--- src/rtl/array_pkg.sv ---
// Shared definitions for the refresh responder: FSM encoding and width/saturation constants.
package array_pkg;

    typedef enum logic [1:0] {
        RESP_IDLE,
        RESP_ACT,
        RESP_PRE
    } resp_state_t;

    localparam int ROW_NUM_DEFAULT = 8;
    localparam int CNT_SAT         = 255;

endpackage

--- src/rtl/array_width_cnt.sv ---
// Saturating width counter: load forces the count to 1, inc advances it until CNT_SAT.
module array_width_cnt
    import array_pkg::*;
#(
    parameter int CNT_WIDTH = 8
) (
    input  logic                 clk,
    input  logic                 rst,
    input  logic                 load,
    input  logic                 inc,
    output logic [CNT_WIDTH-1:0] cnt
);

    localparam logic [CNT_WIDTH-1:0] SAT = CNT_WIDTH'(CNT_SAT);

    // NOTE: registers are written with <= so every flop samples the pre-edge values of its peers.
    always_ff @(posedge clk) begin
        if (rst) begin
            cnt <= '0;
        end else if (load) begin
            cnt <= CNT_WIDTH'(1);
        end else if (inc && cnt != SAT) begin
            cnt <= cnt + CNT_WIDTH'(1);
        end
    end

endmodule

--- src/rtl/array_refresh_responder.sv ---
// Array-side refresh endpoint: times each activation and precharge, tracks the rows refreshed
// in the current sweep and flags timing, address-stability and range violations.
module array_refresh_responder
    import array_pkg::*;
#(
    parameter int ARRAY_ROW_ADDR_WIDTH = 16,
    parameter int ROW_NUM              = ROW_NUM_DEFAULT,
    parameter int CNT_WIDTH            = 8
) (
    input  logic                            clk,
    input  logic                            rst,
    input  logic                            array_cs_n,
    input  logic [ARRAY_ROW_ADDR_WIDTH-1:0] array_raddr,
    input  logic [7:0]                      array_tRAS,
    input  logic [7:0]                      array_tRP,
    input  logic                            rf_clear,
    output logic [ROW_NUM-1:0]              rf_row_map,
    output logic                            rf_sweep_done,
    output logic                            tras_viol,
    output logic                            trp_viol,
    output logic                            addr_viol,
    output logic                            viol_sticky,
    output logic [15:0]                     act_cnt
);

    localparam int                 ROW_W    = $clog2(ROW_NUM);
    localparam logic [ROW_NUM-1:0] ALL_ROWS = '1;

    resp_state_t                     state;
    logic [ARRAY_ROW_ADDR_WIDTH-1:0] cap_addr;
    logic                            addr_mis;
    logic                            act_bad;
    logic [CNT_WIDTH-1:0]            low_cnt;
    logic [CNT_WIDTH-1:0]            high_cnt;

    logic act_start, act_end, low_inc, high_inc;
    logic tras_short, trp_short, addr_change, range_bad;
    logic row_ok, sweep_hit, new_viol, pulse_any;
    logic [ROW_W-1:0]   row_sel;
    logic [ROW_NUM-1:0] map_set;
    logic [ROW_NUM-1:0] map_next;

    assign act_start = !array_cs_n && (state != RESP_ACT);
    assign act_end   = array_cs_n && (state == RESP_ACT);
    assign low_inc   = !array_cs_n && (state == RESP_ACT);
    assign high_inc  = array_cs_n && (state == RESP_PRE);

    array_width_cnt #(.CNT_WIDTH(CNT_WIDTH)) u_low_cnt (
        .clk  (clk),
        .rst  (rst),
        .load (act_start),
        .inc  (low_inc),
        .cnt  (low_cnt)
    );

    array_width_cnt #(.CNT_WIDTH(CNT_WIDTH)) u_high_cnt (
        .clk  (clk),
        .rst  (rst),
        .load (act_end),
        .inc  (high_inc),
        .cnt  (high_cnt)
    );

    // A zero timing value disables its check; a start from IDLE has no precharge to measure.
    assign tras_short  = act_end && (array_tRAS != 8'd0) && (low_cnt < CNT_WIDTH'(array_tRAS));
    assign trp_short   = !array_cs_n && (state == RESP_PRE) && (array_tRP != 8'd0)
                         && (high_cnt < CNT_WIDTH'(array_tRP));
    assign addr_change = low_inc && (array_raddr != cap_addr) && !addr_mis;
    assign range_bad   = act_end && (cap_addr >= ARRAY_ROW_ADDR_WIDTH'(ROW_NUM));

    assign row_ok    = act_end && !(act_bad || addr_mis || tras_short || range_bad);
    assign row_sel   = cap_addr[ROW_W-1:0];
    assign map_set   = rf_row_map | (ROW_NUM'(1) << row_sel);
    assign sweep_hit = row_ok && (map_set == ALL_ROWS) && !rf_clear;
    assign new_viol  = tras_short || trp_short || addr_change || range_bad;
    assign pulse_any = tras_viol || trp_viol || addr_viol;

    // NOTE: every variable assigned in always_comb gets a default first so no latch is inferred.
    always_comb begin
        map_next = rf_row_map;
        if (row_ok) begin
            map_next = map_set;
        end
    end

    always_ff @(posedge clk) begin
        if (rst) begin
            state         <= RESP_IDLE;
            cap_addr      <= '0;
            addr_mis      <= 1'b0;
            act_bad       <= 1'b0;
            rf_row_map    <= '0;
            rf_sweep_done <= 1'b0;
            tras_viol     <= 1'b0;
            trp_viol      <= 1'b0;
            addr_viol     <= 1'b0;
            viol_sticky   <= 1'b0;
            act_cnt       <= '0;
        end else begin
            tras_viol     <= tras_short;
            trp_viol      <= trp_short;
            addr_viol     <= addr_change || range_bad;
            rf_sweep_done <= sweep_hit;
            // A clear landing on a visible pulse must not erase that pulse from the sticky flag.
            viol_sticky   <= new_viol || (rf_clear ? pulse_any : viol_sticky);
            rf_row_map    <= (rf_clear || sweep_hit) ? '0 : map_next;
            if (act_end) begin
                act_cnt <= act_cnt + 16'd1;
            end

            case (state)
                RESP_IDLE: begin
                    if (!array_cs_n) begin
                        state    <= RESP_ACT;
                        cap_addr <= array_raddr;
                        addr_mis <= 1'b0;
                        act_bad  <= 1'b0;
                    end
                end
                RESP_ACT: begin
                    if (array_cs_n) begin
                        state <= RESP_PRE;
                    end else if (addr_change) begin
                        addr_mis <= 1'b1;
                    end
                end
                RESP_PRE: begin
                    if (!array_cs_n) begin
                        state    <= RESP_ACT;
                        cap_addr <= array_raddr;
                        addr_mis <= 1'b0;
                        act_bad  <= trp_short;
                    end
                end
                default: state <= RESP_IDLE;
            endcase
        end
    end

endmodule

--- config.mk ---
export PLATFORM = ihp-sg13g2
export DESIGN_NAME = array_refresh_responder
export DESIGN_NICKNAME = d
export VERILOG_FILES = /design/src/rtl/array_pkg.sv /design/src/rtl/array_width_cnt.sv /design/src/rtl/array_refresh_responder.sv
export SDC_FILE = /design/constraint.sdc
export NUM_CORES = 1
export LEC_CHECK = 0
export ABC_AREA = 1
export BUFFER_PORTS_ARGS = -buffer_cell sg13g2_buf_2
export CAP_MARGIN = 5
export CORE_MARGIN = 20
export CORE_UTILIZATION = 25
export CTS_CLUSTER_DIAMETER = 200
export CTS_CLUSTER_SIZE = 6
export DETAILED_ROUTE_END_ITERATION = 10
export SLEW_MARGIN = 20
export SYNTH_ARGS = -nofsm -noshare
export SYNTH_HDL_FRONTEND = slang
export SYNTH_SLANG_ARGS = --single-unit
--- constraint.sdc ---
create_clock -name clk -period 1.7 [get_ports clk]
set_clock_uncertainty 0.05 [all_clocks]
set_input_delay 0.17 -clock clk [delete_from_list [all_inputs] [get_ports clk]]
set_output_delay 0.17 -clock clk [all_outputs]
set_load 0.1 [all_outputs]
### Yosys cells after proc, flatten, opt, wreduce, memory -nomap -nowiden

Cells that the tools add are included.

| storage, ports and cells | value |
|---|---|
| bits in registers | 65 |
| latch bits | 0 |
| RAM bits | 0 |
| bits in read-only memories | 0 |
| input bits | 36 |
| logic and storage cells | 98 |
| memories kept | 0 |

| operators by class | value |
|---|---|
| add/subtract/negate cells | 3 |
| multipliers | 0 |
| div/mod/pow operators | 0 |
| order comparisons | 3 |
| equal/unequal tests | 13 |
| shift-type cells | 1 |
| multiplexer cells | 14 |
| bitwise logic cells | 2 |
| reduce and logical (&&, ||, !) cells | 47 |

Operator list:

| cell | number |
|---|---|
| 1-bit logical AND | 17 |
| 16-bit by 1-bit adder with 16-bit output, second input constant | 1 |
| 8-bit by 1-bit adder with 8-bit output, second input constant | 2 |
| 16-bit by 4-bit >= comparator with 1-bit output, second input constant | 1 |
| 8-bit < comparator | 2 |
| 16-bit != test | 1 |
| 8-bit != test, second input constant | 2 |
| 8-bit nonzero test | 2 |
| 2-bit != test, second input constant | 6 |
| 1-bit logical OR | 11 |
| 1-bit 2-to-1 mux | 9 |
| 8-bit == test, second input constant | 1 |
| 8-bit bitwise OR | 1 |
| 2-bit nonzero test | 4 |
| 2-bit OR reduction | 4 |
| 1-bit by 3-bit << shifter with 8-bit output, first input constant | 1 |
| 1-bit zero test | 4 |
| 2-bit 2-to-1 mux | 2 |
| 1-bit one-hot mux with 2 select lines | 2 |
| 2-bit one-hot mux with 2 select lines | 1 |
| 2-bit AND reduction | 2 |
| 4-bit AND reduction | 1 |
| 3-bit AND reduction | 1 |
| 2-bit by 1-bit == test with 1-bit output, second input constant | 1 |
| 4 further kinds | 4 |

### Logic depth before layout (Yosys ltp)

Gate-level depths: netlist of run 1.

| logic depth | value |
|---|---|
| depth after elaboration | 12 |
| depth in mapped cells | 12 |
| depth with buffers taken out | 12 |

### Cells and area by module

Synthesis of run 1 repeated with hierarchy kept, for this count alone.

| second synthesis, totals | value |
|---|---|
| cells, all modules | 454 |
| area total of the unflattened synthesis | 6480.8 sq um |

Modules (own cells, without submodules):

| module | times used | cells each | area each (sq um) |
|---|---|---|---|
| array_refresh_responder | 1 | 346 | 4909.5 |
| array_width_cnt | 2 | 54 | 785.6 |

### Worst setup path before layout of run 1

OpenSTA, ideal clock, no wires.

| timing path | value |
|---|---|
| path kind | register to register |
| from | register act_cnt[0] |
| to | register act_cnt[15] |
| library setup time | 0.120 ns |
| arrival | 1.559 ns |
| setup slack | -0.029 ns |
| cell stages (with the launch flop) | 10 |
| clock period less this slack | 1.729 ns |
| cells stage by stage | dfrbpq_1 -> nand2_1 -> nor3_1 -> nand4_1 -> nor3_2 -> nand3_1 -> nor3_2 -> nand3_1 -> nand2b_2 -> nor2b_2 |

| between the ends | value |
|---|---|
| word-level cells in the longest chain between the ends | 1 |

RTL lines:

| what | RTL line | source |
|---|---|---|
| from (decl) | array_refresh_responder.sv:23 | `output logic [15:0] act_cnt` |
| from (signal assigned) | array_refresh_responder.sv:108 | `act_cnt <= act_cnt + 16'd1;` |
| 16-bit by 1-bit adder with 16-bit output | array_refresh_responder.sv:108 |  |

Every way passes these cells.
A chain may end at the register's enable or synchronous reset.

### Worst setup path in the final report of run 1

| timing path | value |
|---|---|
| from | register act_cnt[1] |
| to | register act_cnt[15] |

Same word-level chain as after synthesis.

==> results of run 1 <==
-- state kept, by name (all words and copies together), names as in the netlist --
name            flops
act_bad             1
act_cnt            16
addr_mis            1
addr_viol           1
cap_addr           16
rf_row_map          8
rf_sweep_done       1
state               2
tras_viol           1
trp_viol            1
u_high_cnt.cnt      8
u_low_cnt.cnt       8
viol_sticky         1
-- stage by stage --
stage / hold WS, ns / utilization [%] / area, sq um
global placement: 0.244 / 30.6 / 7260
floorplan: 0.219 / - / 6640
global route: 0.0347 / 34.7 / 8240
CTS: 0.000362 / 34.7 / 8240
finish: 0.0255 / 34.7 / 8240
detailed placement: 0.243 / 30.6 / 7260
-- per-layer routing --
layer / vias to the layer above / track usage (%) / routed length [um]
Metal1: 1730 / - / -
Metal2: 1336 / 10.7 / 6550
Metal3: 17 / 8.03 / 5910
Metal4: 0 / 0 / 86
Metal5: - / 0 / 0
-- repair_timing --
item,in CTS,in global routing
endpoints found under the hold margin,9,0
resized for setup,0,0
hold buffers,9,0
-- kinds of logic after synthesis --
logic type / after synthesis
xor gates and xnor gates: 13
other: 1
AOI/OAI and AO/OA: 80
buffers and inverters: 83
and+or+nand+nor: 184
DFF: 65
-- power breakdown --
| part | internal, mW | switching, mW | total (mW) |
|---|---|---|---|
| clock network | 1.43 | 0.579 | 2.01 |
| logic | 0.0909 | 0.152 | 0.243 |
| registers | 2.13 | 0.0274 | 2.15 |
| total | 3.65 | 0.758 | 4.41 |
-- final cells by class --
| class | instances | share of cell area, % |
|---|---|---|
| inverter | 75 | 5.04 |
| clock buffer | 17 | 9.09 |
| tie | 65 | 5.73 |
| multi-input combinational | 277 | 30.5 |
| clock inverter | 15 | 0.991 |
| timing repair buffer | 86 | 9.98 |
| sequential | 65 | 38.7 |
-- tightest hold or removal path, delay by kind of cell --
family                 cells  cell delay (ns)
AOI/OAI and AO/OA          1             0.05
buffers and inverters      2             0.11
-- cells in the final DEF (no fill, tap or decap), drive strengths merged --
cell	synthesis	layout
xnor2	11	11
nor3	42	42
nand3b	3	3
nand2	42	42
inv	75	90
and3	2	2
o21ai	29	29
a21oi	37	37
nand4	9	9
buf	8	94
a22oi	13	13
xor2	2	2
a221oi	1	1
dfrbpq	65	65
nor4	6	6
dlygate4sd3	0	9
tiehi	1	65
nor2	57	57
nand2b	7	7
nand3	11	11
nor2b	5	5
-- final timing paths --
kind	cells past startpoint	slack [ns]	start	endpoint
max reg2reg	9	0.16	act_cnt[1]	act_cnt[15]
max	9	0.16	act_cnt[1]	act_cnt[15]
min reg2reg	2	0.24	rf_row_map[4]	rf_row_map[4]
min	3	0.03	array_raddr[14]	cap_addr[14]
==> run metrics, run 1 <==
vias in the first global route=3297; Worst-Margin Slew=0.267 ns; GRT Overall Usage=4.61%; Vias=3083; # Post-CTS Setup Buffers=0; GPL Wtd Cong=0.510; max_cap viols=0; Setup TNS=0 ns; unrepaired setup endpoints after global routing=false; worst path bufs/invs=0; Initial DRT Pass Iterations=4; ANT nets after route=0; final wirelength=12.5 mm; antenna violations before repair=0; Cells after Synth=426; Clk Latency, worst-skew pair=0.30 ns; CP max stage cell=nand4_1; Worst Setup Path Type=reg -> reg; Worst Setup Start Kind=flip-flop; fin nets=623; Max Root-Sink Buffers=2; CTS buffer count=17; Final WS setup=0.160 ns; top cell type's share of synthesized area=51.6%; outcome=complete, but fails checks; Crit. End Element=flip-flop; Tot Pwr=4.41 mW; share of cells above drive strength 1=15.2%; post-synthesis xor/xnor area fraction=3.06%; Clock Sinks=65; Overflow after GRT=0; num tapcells=0; Max Slew Vio Count=0; clk root buf=buf_8; CP top delay family=simple AND/OR/NAND/NOR gates; Row Count=40; die footprint=0.0389 sq mm; Area contributors post-synth=dfrbpq_1, nor2_1, inv_1; largest family of logic cells by synthesized area=simple AND/OR/NAND/NOR gates; Reg area=0.00319 sq mm; H-tree depth=4; Arrival @ worst endpoint=1.67 ns; initial drt markers=76; CTS tree=built; final setup violation count=0; synthesis-stage register bit count=65; Compound-Gate Fraction of Synth Area=12.2%; fraction of synthesized area in multiplexers=0%; DP Worst Slack=0.182 ns; final cell count without fillers=600; Synth area leader=dfrbpq_1; CP peak stage delay=0.23 ns; failing checks=fanout limit; IO Pins=65; Area growth syn-to-layout=33.4%; initial cell density of the core=26.0%; path type of the worst min-delay path=in -> reg; top-count cell post-synth=inv_1; Multi-input gate area=0.00251 sq mm; DR vias/cell=5.14; final hold vios=0; Synth Cell Area=0.00617 sq mm; clk slew on worst S/H paths=0.03 ns; number of port buffers=64; Max Fclk=0.649 GHz; fin crit share=90.6%; Post-Place Cells=559; synth cell count leaders=inv_1, dfrbpq_1, nor2_1, nand2_1, nor3_1; Die H=197 um; Critical Path RT=1.83 ns; Chip Width=197 um; Post-route DRC=0; power density over the cells=535 mW/mm^2; relative slew slack=89.3%; # fillers=1606; top_reg_cell synth=dfrbpq_1; Worst Path Max Fanout=4; pins over their fanout limit=1; largest net degree at the start of global routing=17; register area share after synthesis=51.6%; n_diodes=0; library cells used by synthesis=25; Ys Warns=1; first-pass GRT wire length=20.3 mm; VDD IR-drop max=6.65 mV; syn_area_per_cell=14.5 sq um; final critical-path required period=1.54 ns; core region area=0.0237 sq mm; Leak=996 nW; drt wl/cell=20.9 um; final HPWL from detailed placement=10.2 mm; Simple-Gate Fraction of Synth Area=25.4%; critical-path cell list=nand2_1, nor3_1, nand4_1, nor3_2, nand3_1, nor3_2, nand3_1, nand2b_2, nor2b_2
No activity file was read; power rests on OpenSTA's default activity.
==> run 2, diff against run 1 <==
- SETUP_SLACK_MARGIN: default -> 0.2
- clock period: 1.7 -> 1.65 ns (I/O delays scaled with it)
==> run 2 against run 1 <==
  * The run still ends with fanout limit unresolved
  * Via count is 1.0% lower
  * Flip-flop and latch count stayed put
  * Cell count is 1.7% higher
  * Largest cell class unchanged
  * Combinational power is 6% higher
  * Clock-buffer cell count stayed put
  * Non-clock buffer count is 10 higher
  * Register-to-register slack better by 0.12 ns
  * Critical path depth stayed put
  * Routed wire length is 0.38% higher
==> run metrics, run 2 (synthesized netlist as in run 1, its figures left out) <==
Routed Metal2 length=6.72 mm (was 6.55 mm); num tapcells=0 (unchanged); Worst Setup Path Type=reg -> reg (unchanged); Worst Path Max Fanout=3 (was 4); IO Pins=65 (unchanged); largest net degree at the start of global routing=17 (unchanged); GPL Wtd Cong=0.509 (was 0.510); initial cell density of the core=26.0% (unchanged); antenna violations before repair=0 (unchanged); Initial DRT Pass Iterations=4 (unchanged); core region area=0.0237 sq mm (unchanged); H-tree depth=4 (unchanged); Max Root-Sink Buffers=2 (unchanged); Hold WS=0.0341 ns (was 0.0255 ns); fin nets=633 (was 623); power density over the cells=541 mW/mm^2 (was 535 mW/mm^2); DP Worst Slack=0.116 ns (was 0.182 ns); fin crit share=82.8% (was 90.6%); Worst-Margin Slew=0.274 ns (was 0.267 ns); failing checks=fanout limit (unchanged); Clock Sinks=65 (unchanged); final setup violation count=0 (unchanged); Metal3 wire length=5.81 mm (was 5.91 mm); clk slew on worst S/H paths=0.03 ns (about the same); final cell count without fillers=610 (was 600); Post-Place Cells=560 (was 559); DR WL Metal4=58 um (was 86 um); Leak=990 nW (was 996 nW); initial drt markers=105 (was 76); Crit. End Element=flip-flop (unchanged); drt wl/cell=20.6 um (was 20.9 um); Clk Latency, worst-skew pair=0.31 ns (was 0.30 ns); Tot Pwr=4.57 mW (was 4.41 mW); fin area=0.00845 sq mm (was 0.00824 sq mm); clk root buf=buf_8 (unchanged); unrepaired setup endpoints after global routing=true (was false); Setup TNS=0 ns (unchanged); Critical Path RT=1.77 ns (was 1.83 ns); Chip Width=197 um (unchanged); Max Fclk=0.732 GHz (was 0.649 GHz); Max Slew Vio Count=0 (unchanged); Die H=197 um (unchanged); Area growth syn-to-layout=36.8% (was 33.4%); VDD IR-drop max=3.25 mV (was 6.65 mV); DR vias/cell=5.00 (was 5.14); pins over their fanout limit=1 (unchanged); most frequent cells in the layout=inv_1, tiehi, buf_2 (unchanged); Row Count=40 (unchanged); first-pass GRT wire length=19.8 mm (was 20.3 mm); final critical-path required period=1.37 ns (was 1.54 ns); # fillers=1573 (was 1606); Arrival @ worst endpoint=1.49 ns (was 1.67 ns); share of cells above drive strength 1=19.8% (was 15.2%); Post-route DRC=0 (unchanged); Final WS setup=0.284 ns (was 0.160 ns); max_cap viols=0 (unchanged); die footprint=0.0389 sq mm (unchanged); number of port buffers=64 (unchanged); n_diodes=0 (unchanged); Placed Area=0.00729 sq mm (was 0.00726 sq mm); most common cell after layout, fill and taps aside=inv_1 (unchanged); CTS tree=built (unchanged); path type of the worst min-delay path=in -> reg (unchanged); Overflow after GRT=0 (unchanged); Vias=3052 (was 3083); relative slew slack=89.1% (was 89.3%); GRT Overall Usage=4.57% (was 4.61%); final HPWL from detailed placement=10.0 mm (was 10.2 mm); ANT nets after route=0 (unchanged); final hold vios=0 (unchanged); vias in the first global route=3261 (was 3297); outcome=complete, but fails checks (unchanged); Util after Layout=35.6% (was 34.7%); Largest regs=act_cnt (16), cap_addr (16) (unchanged); Worst Setup Start Kind=flip-flop (unchanged); CTS buffer count=17 (unchanged); max layer used=Metal5 (was Metal4); final wirelength=12.6 mm (was 12.5 mm)
## run 2: worst paths after layout
kind,to,startpoint,slack [ns],cells past startpoint
worst max-delay path,act_cnt[15],act_cnt[1],0.28,9
worst min-delay path,cap_addr[2],array_raddr[2],0.03,3
worst max register to register,act_cnt[15],act_cnt[1],0.28,9
worst min register to register,rf_row_map[4],rf_row_map[4],0.25,2
## run 2: area by class of cell
cell class | count | area [sq um] | share of cell area [%]
Tie cell | 65 | 472 | 5.58
Clock buffer | 17 | 749 | 8.87
Inverter | 75 | 432 | 5.11
Timing Repair Buffer | 96 | 914 | 10.8
Multi-Input combinational cell | 277 | 2600 | 30.7
Clock inverter | 15 | 81.6 | 0.966
Sequential cell | 65 | 3200 | 37.9
## run 2: what timing repair did
| item | in CTS | in global routing |
|---|---|---|
| endpoints found under the setup margin | 11 | 22 |
| gates cloned | 0 | 0 |
| pin swaps | 3 | 8 |
| hold endpoints to repair | 11 | 0 |
| gates resized for setup | 2 | 21 |
| setup buffers | 3 | 4 |
| hold buffers | 11 | 0 |
## run 2: worst max-delay path: stages, from the launching register on
cell and delay, ns:
dfrbpq_2 0.19, nand2_2 0.07, nor3_2 0.09, nand4_1 0.17
nor3_2 0.13, nand3_1 0.14, nor3_2 0.13, nand3_1 0.14
nand2b_2 0.05, nor2b_2 0.09
## run 2: layer usage
layer   vias up  global-route usage, %
Metal5        -                      0
Metal4        2                 0.0685
Metal3       10                   7.70
Metal2     1288                   10.8
Metal1     1752                      -
## run 2: power by group
group	switching, mW	internal [mW]	total, mW
clock	0.607	1.48	2.09
combinational	0.158	0.0994	0.258
sequential	0.0302	2.19	2.22
==> run 3, diff against run 2 <==
- clock period: 1.65 -> 1.4 ns (I/O delays scaled with it)
==> run 3 against run 2 <==
  * The run still ends with fanout limit unresolved
  * Die area unchanged
  * Register-to-register slack worse by 0.18 ns
  * Flip-flop and latch count unchanged
  * Via count rose by 8.5%
==> run metrics, run 3 (synthesized netlist as in run 1, its figures left out) <==
antenna violations before repair=0 (unchanged); Max Slew Vio Count=0 (unchanged); failing checks=fanout limit (unchanged); share of cells above drive strength 1=29.3% (was 19.8%); fin nets=698 (was 633); CTS buffer count=17 (unchanged); CTS tree=built (unchanged); Post-Place Cells=586 (was 560); most frequent cells in the layout=inv_1, buf_2, buf_1 (was inv_1, tiehi, buf_2); Leak=946 nW (was 990 nW); n_diodes=0 (unchanged); Clock Sinks=65 (unchanged); initial cell density of the core=26.0% (unchanged); pins over their fanout limit=1 (unchanged); Overflow after GRT=0 (unchanged); Max Fclk=0.769 GHz (was 0.732 GHz); Critical Path RT=1.51 ns (was 1.77 ns); final critical-path required period=1.30 ns (was 1.37 ns); Crit. End Element=flip-flop (unchanged); R2R Setup Slk=0.10 ns (was 0.28 ns); Hold WS=0.0256 ns (was 0.0341 ns); drt wl/cell=19.9 um (was 20.6 um); Area growth syn-to-layout=50.1% (was 36.8%); core region area=0.0237 sq mm (unchanged); H-tree depth=4 (unchanged); VDD IR-drop max=20.2 mV (was 3.25 mV); relative slew slack=89.8% (was 89.1%); final wirelength=13.4 mm (was 12.6 mm); Worst Path Max Fanout=4 (was 3); DR vias/cell=4.90 (was 5.00); DP Worst Slack=-0.0397 ns (was 0.116 ns); largest net degree at the start of global routing=17 (unchanged); Row Count=40 (unchanged); vias in the first global route=3390 (was 3261); clk slew on worst S/H paths=0.03 ns (about the same); die footprint=0.0389 sq mm (unchanged); Pint=4.48 mW (was 3.77 mW); Sequential Power Share=48.1% (was 48.7%); Initial DRT Pass Iterations=4 (unchanged); Switching Fraction=17.5% (was 17.4%); IO Pins=65 (unchanged); Worst-Margin Slew=0.256 ns (was 0.274 ns); clock share of power=45.1% (was 45.7%); ANT nets after route=0 (unchanged); WHS Endpoint=cap_addr[1] (was cap_addr[2]); Clk Latency, worst-skew pair=0.29 ns (was 0.31 ns); unrepaired setup endpoints after global routing=true (unchanged); worst r2r src=act_cnt[0] (was act_cnt[1]); GRT Overall Usage=4.63% (was 4.57%); power density over the cells=587 mW/mm^2 (was 541 mW/mm^2); Vias=3310 (was 3052); final setup violation count=0 (unchanged); outcome=complete, but fails checks (unchanged); combinational power share=6.8% (was 5.6%); initial drt markers=115 (was 105); GPL Wtd Cong=0.509 (about the same); min-delay src=array_raddr[1] (was array_raddr[2]); Chip Width=197 um (unchanged); Tot Pwr=5.44 mW (was 4.57 mW); Worst Setup Path Type=reg -> reg (unchanged); Worst Setup Start Kind=flip-flop (unchanged); max_cap viols=0 (unchanged); Final WS setup=0.100 ns (was 0.284 ns); Post-route DRC=0 (unchanged); number of port buffers=64 (unchanged); r2r endpoint=act_cnt[11] (was act_cnt[15]); crit path from=act_cnt[0] (was act_cnt[1]); Die H=197 um (unchanged); first-pass GRT wire length=20.4 mm (was 19.8 mm); path type of the worst min-delay path=in -> reg (unchanged); switching power=953 uW (was 796 uW); final cell count without fillers=675 (was 610); Arrival @ worst endpoint=1.41 ns (was 1.49 ns); final HPWL from detailed placement=10.1 mm (was 10.0 mm); Largest regs=act_cnt (16), cap_addr (16) (unchanged); clk root buf=buf_8 (unchanged); final hold vios=0 (unchanged); fin crit share=92.9% (was 82.8%); num tapcells=0 (unchanged); hold depth=3 (unchanged); Max Root-Sink Buffers=2 (unchanged); worst-case reg-to-reg path depth=10 (was 9)
run 3: per-layer routing:
layer / track usage, % / wire [um]
Metal5: 0 / 0
Metal3: 7.94 / 5960
Metal4: 0 / 212
Metal2: 10.9 / 7260
run 3: final cells by class:
cell class                      count  area, sq um
Tie cell                           65          472
Sequential cell                    65         3220
Fill cell                        1549        14500
Inverter                           75          448
Timing Repair Buffer              161         1450
Clock buffer                       17          749
Clock inverter                     15         81.6
Multi-Input combinational cell    277         2840
run 3: repair_timing:
item,in CTS,in global routing
setup endpoints to repair,31,37
hold endpoints to repair,14,0
gates resized for setup,48,44
hold buffers,14,0
setup buffers,22,21
pin swaps,22,21
run 3: stage by stage:
stage	area, sq um	setup TNS, ns	util, %
after floorplan	6690	-0.276	-
after global placement	7500	0	31.6
after detailed placement	7500	-0.0397	31.6
after CTS	8930	0	37.6
after global routing	9270	-0.0118	39.1
final	9270	0	39.1
run 3: worst max-delay path by stage:
stage / end / cells after the start
floorplan: act_cnt[15] / 9
global placement: act_cnt[15] / 9
detailed placement: act_cnt[15] / 9
CTS: act_cnt[15] / 9
global route: act_cnt[15] / 9
finish: act_cnt[11] / 10
run 3: power by group through the flow:
stage               combinational [mW]  sequential, mW  clock (mW)
finish                           0.371            2.62        2.45
global route                     0.417            2.62        2.59
CTS                              0.350            2.61        2.51
detailed placement               0.303            2.63           0
global placement                 0.301            2.63           0
floorplan                        0.154            2.66           0
run 3: worst max-delay path, cell delays in order (launching register included):
cell      delay, ns
dfrbpq_2       0.20
nand2_2        0.05
nor3_2         0.09
nand4_1        0.17
nor3_2         0.11
nand3_1        0.13
buf_1          0.10
buf_2          0.08
nor2_2         0.09
nor2_2         0.05
nor3_2         0.06
